<file path="src/rtl/mem_arbiter_pkg.sv">
// Shared types for the main-memory arbiter.
//   state_t   : transaction sequencer states (IDLE -> LO -> [HI] -> FIN)
//   req_id_t  : requester identity (CPU = 0, HOST = 1)
//   other_id  : the requester that is not the given one
//   assemble_rdata : builds the 16-bit read result from the captured bytes
package mem_arbiter_pkg;

  typedef enum logic [1:0] {
    ST_IDLE = 2'd0,
    ST_LO   = 2'd1,
    ST_HI   = 2'd2,
    ST_FIN  = 2'd3
  } state_t;

  typedef enum logic {
    REQ_CPU  = 1'b0,
    REQ_HOST = 1'b1
  } req_id_t;

  function automatic req_id_t other_id(input req_id_t id);
    return (id == REQ_HOST) ? REQ_CPU : REQ_HOST;
  endfunction

  // Word reads: lo captured earlier, hi arriving now. Byte reads: the byte
  // arriving now is the low byte and the high byte reads as zero.
  function automatic logic [15:0] assemble_rdata(input logic word,
                                                 input logic [7:0] lo,
                                                 input logic [7:0] arriving);
    return word ? {arriving, lo} : {8'h00, arriving};
  endfunction

endpackage

</file>
<file path="src/rtl/mem_arbiter_if.sv">
// Requester channel of the memory arbiter.
//   req/we/word/addr/wdata : driven by the requester, held stable until ack
//   ack                    : one-cycle completion pulse from the arbiter
//   rdata                  : read result, valid in the ack cycle
// master = requester side, slave = arbiter side.
interface mem_arbiter_if #(
  parameter int AW = 16
) ();

  logic          req;
  logic          we;
  logic          word;
  logic [AW-1:0] addr;
  logic [15:0]   wdata;
  logic          ack;
  logic [15:0]   rdata;

  modport master (
    output req, we, word, addr, wdata,
    input  ack, rdata
  );

  modport slave (
    input  req, we, word, addr, wdata,
    output ack, rdata
  );

endinterface

</file>
<file path="src/rtl/mem_arbiter_arb.sv">
// rr_arb2: two-way requester picker.
//   req[1:0]  : pending requests, index = req_id_t (0 CPU, 1 HOST)
//   prio_host : 1 -> host wins every tie; 0 -> tie goes to the one not granted last
//   advance   : a grant is being taken this cycle; records it as last_grant
//   grant     : combinational winner (meaningful only when req != 0)
// last_grant resets to HOST so the CPU wins the first tie.
import mem_arbiter_pkg::*;

module rr_arb2 (
  input  logic       clock,
  input  logic       reset_n,
  input  logic [1:0] req,
  input  logic       prio_host,
  input  logic       advance,
  output req_id_t    grant
);

  req_id_t last_grant;

  always_comb begin
    grant = REQ_CPU;
    if (req == 2'b11) begin
      grant = prio_host ? REQ_HOST : other_id(last_grant);
    end else if (req[1]) begin
      grant = REQ_HOST;
    end
  end

  always_ff @(posedge clock or negedge reset_n) begin
    if (!reset_n) begin
      last_grant <= REQ_HOST;
    end else if (advance) begin
      last_grant <= grant;
    end
  end

endmodule

</file>
<file path="src/rtl/mem_arbiter.sv">
// mem_arbiter: shares one byte-wide memory port between the CPU and the host
// loader/debug port. Word accesses run as two byte cycles, low byte at addr,
// high byte at addr+1 (AW-bit wrap).
//   clock, reset_n : clock (posedge) and asynchronous active-low reset
//   cpu, host      : requester channels (mem_arbiter_if.slave)
//   mem_ren/wen    : memory read/write strobes, never both high
//   mem_addr       : memory byte address, holds last value when idle
//   mem_wdata      : memory write byte, holds last value when idle
//   mem_rdata      : memory read byte, valid one cycle after mem_ren
//   busy           : sequencer not idle
//   gnt_host       : owner of the current/last transaction (0 = CPU)
// All outputs are registered.
import mem_arbiter_pkg::*;

module mem_arbiter #(
  parameter int          AW            = 16,
  parameter int unsigned HOST_PRIORITY = 0
) (
  input  logic            clock,
  input  logic            reset_n,
  mem_arbiter_if.slave    cpu,
  mem_arbiter_if.slave    host,
  output logic            mem_ren,
  output logic            mem_wen,
  output logic [AW-1:0]   mem_addr,
  output logic [7:0]      mem_wdata,
  input  logic [7:0]      mem_rdata,
  output logic            busy,
  output logic            gnt_host
);

  state_t        state;
  req_id_t       grant;
  logic          any_req;
  logic          advance;

  // Operands latched at grant time; requester changes after that are ignored.
  logic          op_we;
  logic          op_word;
  logic [AW-1:0] op_addr;
  logic [15:0]   op_wdata;
  logic [7:0]    rlo;
  logic [15:0]   rd_word;

  // Operands of the current winner, selected combinationally in IDLE.
  logic          sel_we;
  logic          sel_word;
  logic [AW-1:0] sel_addr;
  logic [15:0]   sel_wdata;

  assign any_req = cpu.req | host.req;
  assign advance = (state == ST_IDLE) && any_req;

  rr_arb2 u_arb (
    .clock     (clock),
    .reset_n   (reset_n),
    .req       ({host.req, cpu.req}),
    .prio_host (HOST_PRIORITY != 0),
    .advance   (advance),
    .grant     (grant)
  );

  always_comb begin
    sel_we    = cpu.we;
    sel_word  = cpu.word;
    sel_addr  = cpu.addr;
    sel_wdata = cpu.wdata;
    if (grant == REQ_HOST) begin
      sel_we    = host.we;
      sel_word  = host.word;
      sel_addr  = host.addr;
      sel_wdata = host.wdata;
    end
  end

  always_comb begin
    rd_word = assemble_rdata(op_word, rlo, mem_rdata);
  end

  // Strobes/address/data are set on the edge entering LO or HI so that they
  // are valid for the whole cycle the sequencer spends in that state.
  always_ff @(posedge clock or negedge reset_n) begin
    if (!reset_n) begin
      state      <= ST_IDLE;
      op_we      <= 1'b0;
      op_word    <= 1'b0;
      op_addr    <= '0;
      op_wdata   <= '0;
      rlo        <= '0;
      mem_ren    <= 1'b0;
      mem_wen    <= 1'b0;
      mem_addr   <= '0;
      mem_wdata  <= '0;
      busy       <= 1'b0;
      gnt_host   <= 1'b0;
      cpu.ack    <= 1'b0;
      cpu.rdata  <= '0;
      host.ack   <= 1'b0;
      host.rdata <= '0;
    end else begin
      cpu.ack  <= 1'b0;
      host.ack <= 1'b0;
      case (state)
        ST_IDLE: begin
          if (any_req) begin
            op_we     <= sel_we;
            op_word   <= sel_word;
            op_addr   <= sel_addr;
            op_wdata  <= sel_wdata;
            gnt_host  <= (grant == REQ_HOST);
            mem_addr  <= sel_addr;
            mem_wdata <= sel_wdata[7:0];
            mem_ren   <= ~sel_we;
            mem_wen   <= sel_we;
            busy      <= 1'b1;
            state     <= ST_LO;
          end
        end
        ST_LO: begin
          if (op_word) begin
            mem_addr  <= op_addr + AW'(1);
            mem_wdata <= op_wdata[15:8];
            state     <= ST_HI;
          end else begin
            mem_ren   <= 1'b0;
            mem_wen   <= 1'b0;
            state     <= ST_FIN;
          end
        end
        ST_HI: begin
          if (!op_we) begin
            rlo <= mem_rdata;
          end
          mem_ren <= 1'b0;
          mem_wen <= 1'b0;
          state   <= ST_FIN;
        end
        ST_FIN: begin
          if (gnt_host) begin
            host.ack <= 1'b1;
            if (!op_we) begin
              host.rdata <= rd_word;
            end
          end else begin
            cpu.ack <= 1'b1;
            if (!op_we) begin
              cpu.rdata <= rd_word;
            end
          end
          busy  <= 1'b0;
          state <= ST_IDLE;
        end
      endcase
    end
  end

endmodule
</file>
<file path="src/flat_wrapper.sv">
// flat-port wrapper written by rule: the top's interface ports become plain ports
module mem_arbiter_flat 
#(
  parameter int          AW            = 16,
  parameter int unsigned HOST_PRIORITY = 0
)
  (clock, reset_n, mem_ren, mem_wen, mem_addr, mem_wdata, mem_rdata, busy, gnt_host, cpu_req, cpu_we, cpu_word, cpu_addr, cpu_wdata, cpu_ack, cpu_rdata, host_req, host_we, host_word, host_addr, host_wdata, host_ack, host_rdata);
  mem_arbiter_if #(.AW(AW)) cpu_i ();
  mem_arbiter_if #(.AW(AW)) host_i ();
  input  logic clock;
  input  logic reset_n;
  output logic mem_ren;
  output logic mem_wen;
  output logic [AW-1:0] mem_addr;
  output logic [7:0] mem_wdata;
  input  logic [7:0] mem_rdata;
  output logic busy;
  output logic gnt_host;
  input wire logic [$bits(cpu_i.req)-1:0] cpu_req;
  input wire logic [$bits(cpu_i.we)-1:0] cpu_we;
  input wire logic [$bits(cpu_i.word)-1:0] cpu_word;
  input wire logic [$bits(cpu_i.addr)-1:0] cpu_addr;
  input wire logic [$bits(cpu_i.wdata)-1:0] cpu_wdata;
  output wire logic [$bits(cpu_i.ack)-1:0] cpu_ack;
  output wire logic [$bits(cpu_i.rdata)-1:0] cpu_rdata;
  input wire logic [$bits(host_i.req)-1:0] host_req;
  input wire logic [$bits(host_i.we)-1:0] host_we;
  input wire logic [$bits(host_i.word)-1:0] host_word;
  input wire logic [$bits(host_i.addr)-1:0] host_addr;
  input wire logic [$bits(host_i.wdata)-1:0] host_wdata;
  output wire logic [$bits(host_i.ack)-1:0] host_ack;
  output wire logic [$bits(host_i.rdata)-1:0] host_rdata;
  assign cpu_i.req = cpu_req;
  assign cpu_i.we = cpu_we;
  assign cpu_i.word = cpu_word;
  assign cpu_i.addr = cpu_addr;
  assign cpu_i.wdata = cpu_wdata;
  assign cpu_ack = cpu_i.ack;
  assign cpu_rdata = cpu_i.rdata;
  assign host_i.req = host_req;
  assign host_i.we = host_we;
  assign host_i.word = host_word;
  assign host_i.addr = host_addr;
  assign host_i.wdata = host_wdata;
  assign host_ack = host_i.ack;
  assign host_rdata = host_i.rdata;
  mem_arbiter #(.AW(AW), .HOST_PRIORITY(HOST_PRIORITY)) u_core (.clock(clock), .reset_n(reset_n), .cpu(cpu_i), .host(host_i), .mem_ren(mem_ren), .mem_wen(mem_wen), .mem_addr(mem_addr), .mem_wdata(mem_wdata), .mem_rdata(mem_rdata), .busy(busy), .gnt_host(gnt_host));
endmodule
</file>
<file path="config.mk">
export PLATFORM = asap7
export DESIGN_NAME = mem_arbiter_flat
export DESIGN_NICKNAME = d
export VERILOG_FILES = /design/src/rtl/mem_arbiter_pkg.sv /design/src/rtl/mem_arbiter_if.sv /design/src/rtl/mem_arbiter_arb.sv /design/src/rtl/mem_arbiter.sv /design/src/flat_wrapper.sv
export SDC_FILE = /design/constraint.sdc
export NUM_CORES = 1
export LEC_CHECK = 0
export BUFFER_PORTS_ARGS = -buffer_cell BUFx2_ASAP7_75t_R
export CAP_MARGIN = 20
export CORE_MARGIN = 0.75
export CORE_UTILIZATION = 45
export CORNER = BC
export DETAILED_ROUTE_END_ITERATION = 8
export PLACE_DENSITY = 0.75
export SLEW_MARGIN = 20
export SYNTH_ARGS = -nofsm -noshare
export SYNTH_HDL_FRONTEND = slang
export SYNTH_SLANG_ARGS = --single-unit
</file>
<file path="constraint.sdc">
# times in ps, capacitances in fF
create_clock -name clock -period 200 [get_ports clock]
set_input_delay 40 -clock clock [delete_from_list [all_inputs] [get_ports clock]]
set_output_delay 40 -clock clock [all_outputs]
set_load 2 [all_outputs]
</file>
==> results of run 1 <==
## sequential cells by signal (all words and copies together), names as in the netlist, 2 cells and up
register and count:
u_core.rlo 8, u_core.host.rdata 16, u_core.mem_wdata 8, u_core.state 2, u_core.op_wdata 8, u_core.mem_addr 16, u_core.cpu.rdata 16, u_core.op_addr 16
## stage by stage
stage               cell area [µm²]  total power [µW]  cells  hold slack, ps  setup WS, ps
floorplan                      82.8              3330    664            14.2         -13.1
global placement               96.3              3850    897            38.7          8.00
detailed placement             96.3              3890    897            39.1          3.05
CTS                            99.0              4340    916           0.635          5.53
global route                   99.7              4500    925           0.344          3.36
finish                         99.7              4350    925            4.17          8.39
## cells in the final DEF, fill, tap and decap left out, drive strengths merged
cell type  count
CKINVDC        3
XOR2           4
OA22           4
NAND3          1
OR2            3
NOR2          12
OA211         60
NAND2         50
TIEHI         99
OAI21          9
AND3           9
INV           84
OR4            4
AO22           4
AOI21         23
BUF          202
AO32           3
DFFASRHQN     99
OAI22          1
AND2          30
OA21          26
AO21          81
OR3           18
## worst max path at each step
| stage | end | cells past startpoint | startpoint |
|---|---|---|---|
| after CTS | u_core.mem_wdata[4] | 5 | u_core.state[1] |
| after global routing | u_core.host.rdata[4] | 5 | u_core.state[0] |
| final | u_core.mem_addr[13] | 6 | u_core.op_addr[2] |
| after floorplan | u_core.mem_addr[11] | 8 | u_core.op_addr[0] |
| after global placement | u_core.mem_wdata[4] | 5 | u_core.state[0] |
| after detailed placement | u_core.mem_wdata[4] | 5 | u_core.state[0] |
## cell families after synthesis
family                    count (synthesis)  share of synthesized area, %
buffers and inverters                   124                          8.82
xor gates and xnor gates                  4                         0.817
other                                     1                        0.0557
DFF                                      99                          47.8
and+or+nand+nor                         127                          14.4
AOI/OAI and AO/OA                       211                          28.1
## area by class of cell
cell class / count / share of cell area, %
multi-input combinational: 342 / 34.1
tap: 96 / 2.81
clock inverter: 6 / 1.29
timing repair buffer: 192 / 15.1
tie: 99 / 4.34
sequential: 99 / 37.7
inverter: 81 / 3.57
clock buffer: 10 / 1.10
## per-layer routing
layer,global-route usage (%),vias to the layer above,share of wire [%]
M1,-,2315,-
M2,23.2,3399,36
M3,20.1,501,47
M4,3.23,85,12
M5,4.06,0,4.8
M6,0,0,0
M7,0,-,0
## where the power goes
group,internal (µW),switching (µW)
Combinational,1180,1190
Clock,159,286
Sequential,1300,236
Total,2640,1710
## timing repair
action | 4_1_cts | 5_1_grt
setup buffers | 2 | 2
endpoints found under the hold margin | 7 | 12
setup endpoints to repair | 2 | 1
pin swaps | 0 | 0
hold buffers | 1 | 7
gates resized for setup | 0 | 0
==> summary.md, run 1 <==
| Metric | Value |
|---|---|
| Setup crit end kind | `flop` |
| Setup_tns | `0 ps` |
| CP max stage cell | `DFFASRHQNx1` |
| Die ar. | `about 220 µm²` |
| Core area | `approximately 170 µm²` |
| Starting DRC count in detailed routing | `around 120` |
| Ranking of synthesized cells by area | `DFFASRHQNx1, AO21x1, OA211x2` |
| Most frequent CP cell | `OR4x1` |
| Final ANT Viol Nets | `0` |
| First-pass GRT wire length | `around 2800 µm` |
| Top FF cell, synth | `DFFASRHQNx1` |
| Final setup fails | `0` |
| Fillers | `around 900` |
| Seq/Total Area, Yosys | `a little under half` |
| Largest net degree at the start of global routing | `31` |
| Fin crit share | `a little over nine tenths` |
| Synth area leader | `DFFASRHQNx1` |
| Clock buffer count from CTS | `9` |
| Cell Chain, Critical Path | `OR4x1, OR4x1, BUFx6f, NOR2x1, OR3x1, AO32x1` |
| CTS Buffer Depth | `2` |
| WL M4 | `211 µm` |
| CTS sink count | `99` |
| Syn_area_per_cell | `approximately 0.14 µm²` |
| Overall Global Routing Usage | `between 10 and 15%` |
| Vias | `around 6.3k` |
| Drt total wl | `1780 µm` |
| Maximum VDD drop | `approximately 0.0090 V` |
| Worst EP required | `approximately 240 ps` |
| Post-synth cell types | `25` |
| Setup CP Type | `flop to flop` |
| Most frequent cells after synthesis | `DFFASRHQNx1, AO21x1, INVx1, OA211x2, NAND2x1` |
| Asr flop ratio synth | `between 90% and 100%` |
| Pleak | `about 0.049 µW` |
| Die H | `14.7 µm` |
| Reg-to-Reg End | `u_core.mem_addr[13]` |
| Vias per inst | `6.81` |
| Reg2reg path depth | `6` |
| Register area | `between 30 and 40 µm²` |
| Initial Util | `between 40% and 50%` |
| Clock skew | `approximately 3.6 ps` |
| Routability cong. | `0.603` |
| # IOs | `142` |
| Max-cap viol count | `0` |
| WL M3 | `approximately 850 µm` |
| R2R Setup Slk | `roughly 8.4 ps` |
| Mapped Area | `approximately 80 µm²` |
| Final Util | `58.4%` |
| Detailed Place HPWL | `between 1000 and 1500 µm` |
| DRT Pass-1 Iters | `4` |
| RSZ-0062 raised after global routing | `false` |
| Vias in the first global route | `between 5k and 6k` |
| # H-tree levels | `3` |
| Multi-input logic area | `34.0 µm²` |
| Drt drc | `0` |
| Worst Hold Path EP | `u_core.rlo[1]` |
| Status | `complete, no violations` |
| Power Dens Cells | `43700 nW/µm²` |
| Worst r2r src | `u_core.op_addr[2]` |
| Layout net count | `around 900` |
| Critical path peak fanout | `8` |
| DRT M2 WL | `around 640 µm` |
| CP Launch Type | `flop` |
| Routed WL per cell | `between 1.5 and 2 µm` |
| Area grow syn2layout | `27.0%` |
| Clock latency on the worst-skew pair | `approximately 51 ps` |
| Worst path top cell family by delay | `simple AND/OR/NAND/NOR gates` |
| Crit-path max cell delay | `roughly 47 ps` |
| Tmin final | `192 ps` |
| Rows | `48` |
| Most frequent cell after synthesis | `DFFASRHQNx1` |
| Cells after Synth | `~570` |
| Slew margin rel. | `between 70 and 80%` |
| Worst hold path depth | `2` |
| Worst Path Buf+Inv | `1` |
| Worst-margin pin slew | `86.9 ps` |
| Hold path startpoint | `mem_rdata[1]` |
| Share of layout cells above drive strength 1 | `around two fifths` |
| Hold crit path type | `input port to flop` |
| Grt ovf | `0` |
| N_diodes | `0` |
| Synth Warn # | `1` |
| Yosys top cell area share | `47.8%` |
| Final hold viol count | `0` |
| CTS root buf | `BUFx4` |
| Die X | `around 15 µm` |
| CP Data Arrival Time | `229 ps` |
| Yosys reg bits | `99` |
| CTS tree | `built` |
| Slew Viols, Final | `0` |
| Max Clk Rate | `between 5000 and 6000 MHz` |
| Reg clk slew, reported paths | `between 20 and 25 ps` |
| Buffers on Ports | `~140` |
Note: power is estimated with default switching activity, not from simulation.
==> run 2: changes to the inputs <==
- HOLD_SLACK_MARGIN: default -> 6.0
==> run 2 against run 1 <==
Compared with the run above: wire length increased by 0.39%; hold slack improved by 6.8 ps; clock power about the same; via count decreased by 0.29%; sequential cell count unchanged; first-iteration DRC count increased by 1.7%; critical path type unchanged.
==> summary.md, run 2 (same netlist as run 1, synthesis figures left out) <==
| Metric | Value |
|---|---|
| CP max stage cell | `DFFASRHQNx1` |
| Area grow syn2layout | `27.1%` |
| Drt drc | `0` |
| Layout net count | `approximately 910` |
| # IOs | `~140` |
| Detailed Place HPWL | `between 1000 and 1500 µm` |
| Die ar. | `around 220 µm²` |
| Slew margin rel. | `just over 70%` |
| Final ANT Viol Nets | `0` |
| Clock latency on the worst-skew pair | `51 ps` |
| Pleak | `about 0.05 µW` |
| Routability cong. | `around 0.60` |
| GR peak layer | `M2` |
| CTS root buf | `BUFx4` |
| Most frequent CP cell | `OR4x1` |
| Worst-margin pin slew | `around 88 ps` |
| Tmin final | `192 ps` |
| Largest net degree at the start of global routing | `31` |
| Overall Global Routing Usage | `10.3%` |
| Vias | `6282` |
| Status | `complete, no violations` |
| N_diodes | `0` |
| DRT Pass-1 Iters | `4` |
| Initial Util | `between 40 and 50%` |
| Hold crit path type | `input port to flop` |
| CTS tree | `built` |
| M3 global-route usage | `between 20% and 30%` |
| Commonest non-fill, non-tap cell in the layout | `BUFx2` |
| Commonest cells after routing, fill and taps aside | `BUFx2, DFFASRHQNx1, TIEHIx1, AO21x1, INVx1` |
| Vias in the first global route | `slightly below 6k` |
| Final hold viol count | `0` |
| CP Launch Type | `flop` |
| CP Data Arrival Time | `about 230 ps` |
| Die H | `14.7 µm` |
| Worst EP required | `around 240 ps` |
| WL M4 | `between 200 and 250 µm` |
| Buffers on Ports | `141` |
| Share of layout cells above drive strength 1 | `about two fifths` |
| Crit-path max cell delay | `47 ps` |
| Slew Viols, Final | `0` |
| DRT M2 WL | `~640 µm` |
| Routed WL per cell | `between 1.5 and 2 µm` |
| Clock buffer count from CTS | `9` |
| Fin crit share | `about 96%` |
| Final setup fails | `0` |
| Rows | `48` |
| Final cell count without fillers | `between 900 and 1k` |
| Setup_tns | `0 ps` |
| CTS sink count | `approximately 100` |
| Setup CP Type | `flop to flop` |
| Cell Chain, Critical Path | `OR4x1, OR4x1, BUFx6f, NOR2x1, OR3x1, AO32x1` |
| Max-cap viol count | `0` |
| Setup crit end kind | `flop` |
| WL M3 | `850 µm` |
| CTS Buffer Depth | `2` |
| Worst Path Buf+Inv | `1` |
| Maximum VDD drop | `0.00895 V` |
| Reg clk slew, reported paths | `between 20 and 25 ps` |
| PostCTS Resize Cnt | `0` |
| RSZ-0062 raised after global routing | `false` |
| Placed Cells | `roughly 900` |
| Vias per inst | `about 6.8` |
| Max Clk Rate | `5210 MHz` |
| M2 Use GR | `23.4%` |
| First-pass GRT wire length | `between 2000 and 3000 µm` |
| Drt total wl | `about 1800 µm` |
| Grt ovf | `0` |
| GRT M4 Usage | `approximately 3.2%` |
| Power Dens Cells | `between 40000 and 50000 nW/µm²` |
| Worst path top cell family by delay | `simple AND/OR/NAND/NOR gates` |
| Core area | `roughly 170 µm²` |
| Clock skew | `4.42 ps` |
| Starting DRC count in detailed routing | `117` |
| # H-tree levels | `3` |
| Die X | `between 10 and 15 µm` |
| Critical path peak fanout | `8` |
-- run 2: layout make-up --
class	instances	area [µm²]
inverter	81	3.56
multi-input combinational	342	34.0
clock inverter	6	1.28
tap	96	2.80
clock buffer	10	1.09
fill	900	71.0
tie	99	4.33
sequential	99	37.5
timing repair buffer	193	15.2
-- run 2: final timing paths --
kind	start	to	slack (ps)	depth (start not counted)
setup / recovery	u_core.op_addr[2]	u_core.mem_addr[13]	8	6
hold / removal	cpu_we	u_core.mem_ren	11	3
setup reg to reg	u_core.op_addr[2]	u_core.mem_addr[13]	8	6
hold reg to reg	u_core.busy	u_core.busy	39	1
max in group asynchronous	reset_n	u_core.mem_wdata[2]	155	3
min in group asynchronous	reset_n	u_core.mem_addr[15]	16	3
-- run 2: worst reg2reg max path: cells and delay by family, from the launching register on --
family          cells  stage delay [ps]
compound gates      1               18
buf+inv             1               21
flops               1               47
simple gates        4               94
-- run 2: timing repair --
action,4_1_cts,5_1_grt
endpoints found under the setup margin,2,1
hold buffers,9,0
setup buffers,2,2
hold endpoints to repair,14,0
-- run 2: metal layers --
layer / vias to the layer above / part of all wire (%)
M1: 2317 / -
M2: 3410 / 36
M3: 471 / 48
M4: 84 / 12
M5: 0 / 4.8
M6: 0 / 0
M7: - / 0
-- run 2: power by group --
part           leakage, µW  switching [µW]  internal (µW)
combinational       0.0362            1190           1180
clock              0.00137             285            159
sequential          0.0116             236           1300
total               0.0492            1710           2640
-- run 2: stage by stage --
step	hold WS, ps	utilization [%]	instance area [µm²]	setup slack [ps]	power (µW)
detailed placement	39.1	56.4	96.3	3.05	3890
finish	10.9	58.4	99.7	8.11	4350
floorplan	14.2	-	82.8	-13.1	3330
global route	7.40	58.4	99.7	4.89	4500
CTS	8.58	58.3	99.6	5.53	4340
global placement	38.7	56.4	96.3	8.00	3850
==> run 3: changes to the inputs <==
- PLACE_DENSITY: 0.75 -> 0.74
==> run 3 against run 2 <==
Compared with the run above: largest power group unchanged; sequential share of layout area increased by 0.088 points; power fell by 0.45%; largest cell class unchanged; critical path depth unchanged; register-to-register slack got worse by 5 ps; via count down 0.24%; non-clock buffer count fell by 2; highest routed layer unchanged; global-route usage is 0.13 points lower; clock skew down 0.76 ps.
==> summary.md, run 3 (same netlist as run 1, synthesis figures left out) <==
| Metric | Value |
|---|---|
| Starting DRC count in detailed routing | `212` |
| Detailed Place HPWL | `between 1000 and 1500 µm` |
| P_int | `2640 µW` |
| Drt total wl | `about 1700 µm` |
| Die ar. | `216 µm²` |
| RSZ-0062 raised after global routing | `true` |
| Fin crit share | `between 90% and 100%` |
| Final ANT Viol Nets | `0` |
| Commonest cells after routing, fill and taps aside | `BUFx2, DFFASRHQNx1, TIEHIx1, AO21x1, INVx1` |
| Share of layout cells above drive strength 1 | `40.8%` |
| CTS Buffer Depth | `2` |
| Critical path peak fanout | `15` |
| Critical Path Stages | `6` |
| Routed WL per cell | `between 1.5 and 2 µm` |
| R2R Setup Slk | `between 3 and 4 ps` |
| CTS root buf | `BUFx4` |
| CP Data Arrival Time | `243 ps` |
| Buffers on Ports | `141` |
| Core area | `171 µm²` |
| Tmin final | `between 150 and 200 ps` |
| # H-tree levels | `3` |
| Maximum VDD drop | `0.00840 V` |
| Setup crit end kind | `flop` |
| Final Util | `58.3%` |
| Slew margin rel. | `69.6%` |
| Initial Util | `between 40 and 50%` |
| Combinational share of power | `between 50% and 60%` |
| Worst path top cell family by delay | `flip-flops` |
| Commonest non-fill, non-tap cell in the layout | `BUFx2` |
| Clock latency on the worst-skew pair | `51 ps` |
| Final setup fails | `0` |
| Reg clk slew, reported paths | `between 20 and 25 ps` |
| WL M3 | `roughly 850 µm` |
| CP max stage cell | `DFFASRHQNx1` |
| Multi-input logic area | `between 30 and 40 µm²` |
| Setup_tns | `0 ps` |
| Overall Global Routing Usage | `between 10 and 15%` |
| CTS tree | `built` |
| Vias per inst | `6.78` |
| N_diodes | `0` |
| CP Launch Type | `flop` |
| Drt drc | `0` |
| First-pass GRT wire length | `between 2000 and 3000 µm` |
| Setup CP Type | `flop to flop` |
| Max-cap viol count | `0` |
| Final hold viol count | `0` |
| Final instance area | `~100 µm²` |
| Worst-margin pin slew | `around 100 ps` |
| Register area | `around 38 µm²` |
| Clk pwr share | `between 10% and 20%` |
| Max Clk Rate | `roughly 5100 MHz` |
| Worst Path Buf+Inv | `2` |
| WL M4 | `just over 200 µm` |
| Clock skew | `3.66 ps` |
| Cell Area, Placed | `96.7 µm²` |
| Worst hold slack | `roughly 7.8 ps` |
| Area grow syn2layout | `26.8%` |
| Status | `complete, no violations` |
| Cell Chain, Critical Path | `INVx1, AND3x1, NOR2x1, BUFx3, AO21x1, OA22x2` |
| Grt ovf | `0` |
| Post-CTS setup buffer count | `0` |
| Clock buffer count from CTS | `9` |
| Die H | `approximately 15 µm` |
| Layout net count | `approximately 900` |
| Switching portion of total power | `between 30% and 40%` |
| Largest net degree at the start of global routing | `32` |
| Reg-to-Reg End | `u_core.mem_addr[5]` |
| CTS sink count | `99` |
| Hold crit path type | `input port to async pin` |
| Reg2reg path depth | `6` |
| DRT M2 WL | `approximately 610 µm` |
| Worst EP required | `between 200 and 250 ps` |
| Fillers | `slightly below 900` |
| Slew Viols, Final | `0` |
| Pleak | `0.0495 µW` |
| Vias | `between 6k and 7k` |
| P_sw | `1690 µW` |
| Die X | `14.7 µm` |
| Power Dens Cells | `approximately 44000 nW/µm²` |
| Worst r2r src | `u_core.state[0]` |
| Crit-path max cell delay | `around 63 ps` |
| # IOs | `between 100 and 150` |
| DRT Pass-1 Iters | `4` |
| Placed Cells | `900` |
| Routability cong. | `0.569` |
| Vias in the first global route | `between 5k and 6k` |
| Final cell count without fillers | `approximately 900` |
| Rows | `48` |
| Flop pwr share | `35.6%` |
-- run 3: routing by layer --
layer | share of wire, % | global-route usage, % | vias to the layer above
M1 | - | - | 2313
M2 | 35 | 23.0 | 3391
M3 | 49 | 20.5 | 477
M4 | 12 | 2.97 | 86
M5 | 4.4 | 3.73 | 0
M6 | 0 | 0 | 0
M7 | 0 | 0 | -
-- run 3: worst max-delay path by stage --
stage / start / to / slack (ps)
final: u_core.state[0] / u_core.mem_addr[5] / 3
after global placement: u_core.op_addr[6] / u_core.mem_addr[15] / 8
after CTS: u_core.op_addr[5] / u_core.mem_addr[15] / 2
after detailed placement: u_core.state[0] / u_core.mem_wdata[4] / 6
after global routing: u_core.state[0] / u_core.mem_addr[5] / -1
after floorplan: u_core.op_addr[0] / u_core.mem_addr[11] / -13
-- run 3: power by group through the flow --
stage	clock (µW)	sequential (µW)	combinational, µW
CTS	435	1540	2350
detailed placement	0	1570	2340
global placement	0	1560	2310
finish	433	1540	2360
floorplan	0	1550	1790
global route	456	1560	2470
-- run 3: cell type report --
class | instances | area share (%)
Multi-Input combinational cell | 342 | 34.3
Tap cell | 96 | 2.81
Tie cell | 99 | 4.35
Timing Repair Buffer | 191 | 15.2
Clock buffer | 11 | 1.17
Sequential cell | 99 | 37.7
Inverter | 81 | 3.58
Clock inverter | 5 | 0.952
-- run 3: per-stage QoR --
step,power (µW),worst slack (ps)
finish,4330,3.39
global route,4490,-1.34
CTS,4330,2.45
detailed placement,3910,6.22
global placement,3870,8.34
floorplan,3330,-13.1
-- run 3: what timing repair did --
item | in CTS | in global routing
resized for setup | 0 | 3
hold endpoints to repair | 27 | 0
endpoints found under the setup margin | 0 | 9
hold buffers | 8 | 0
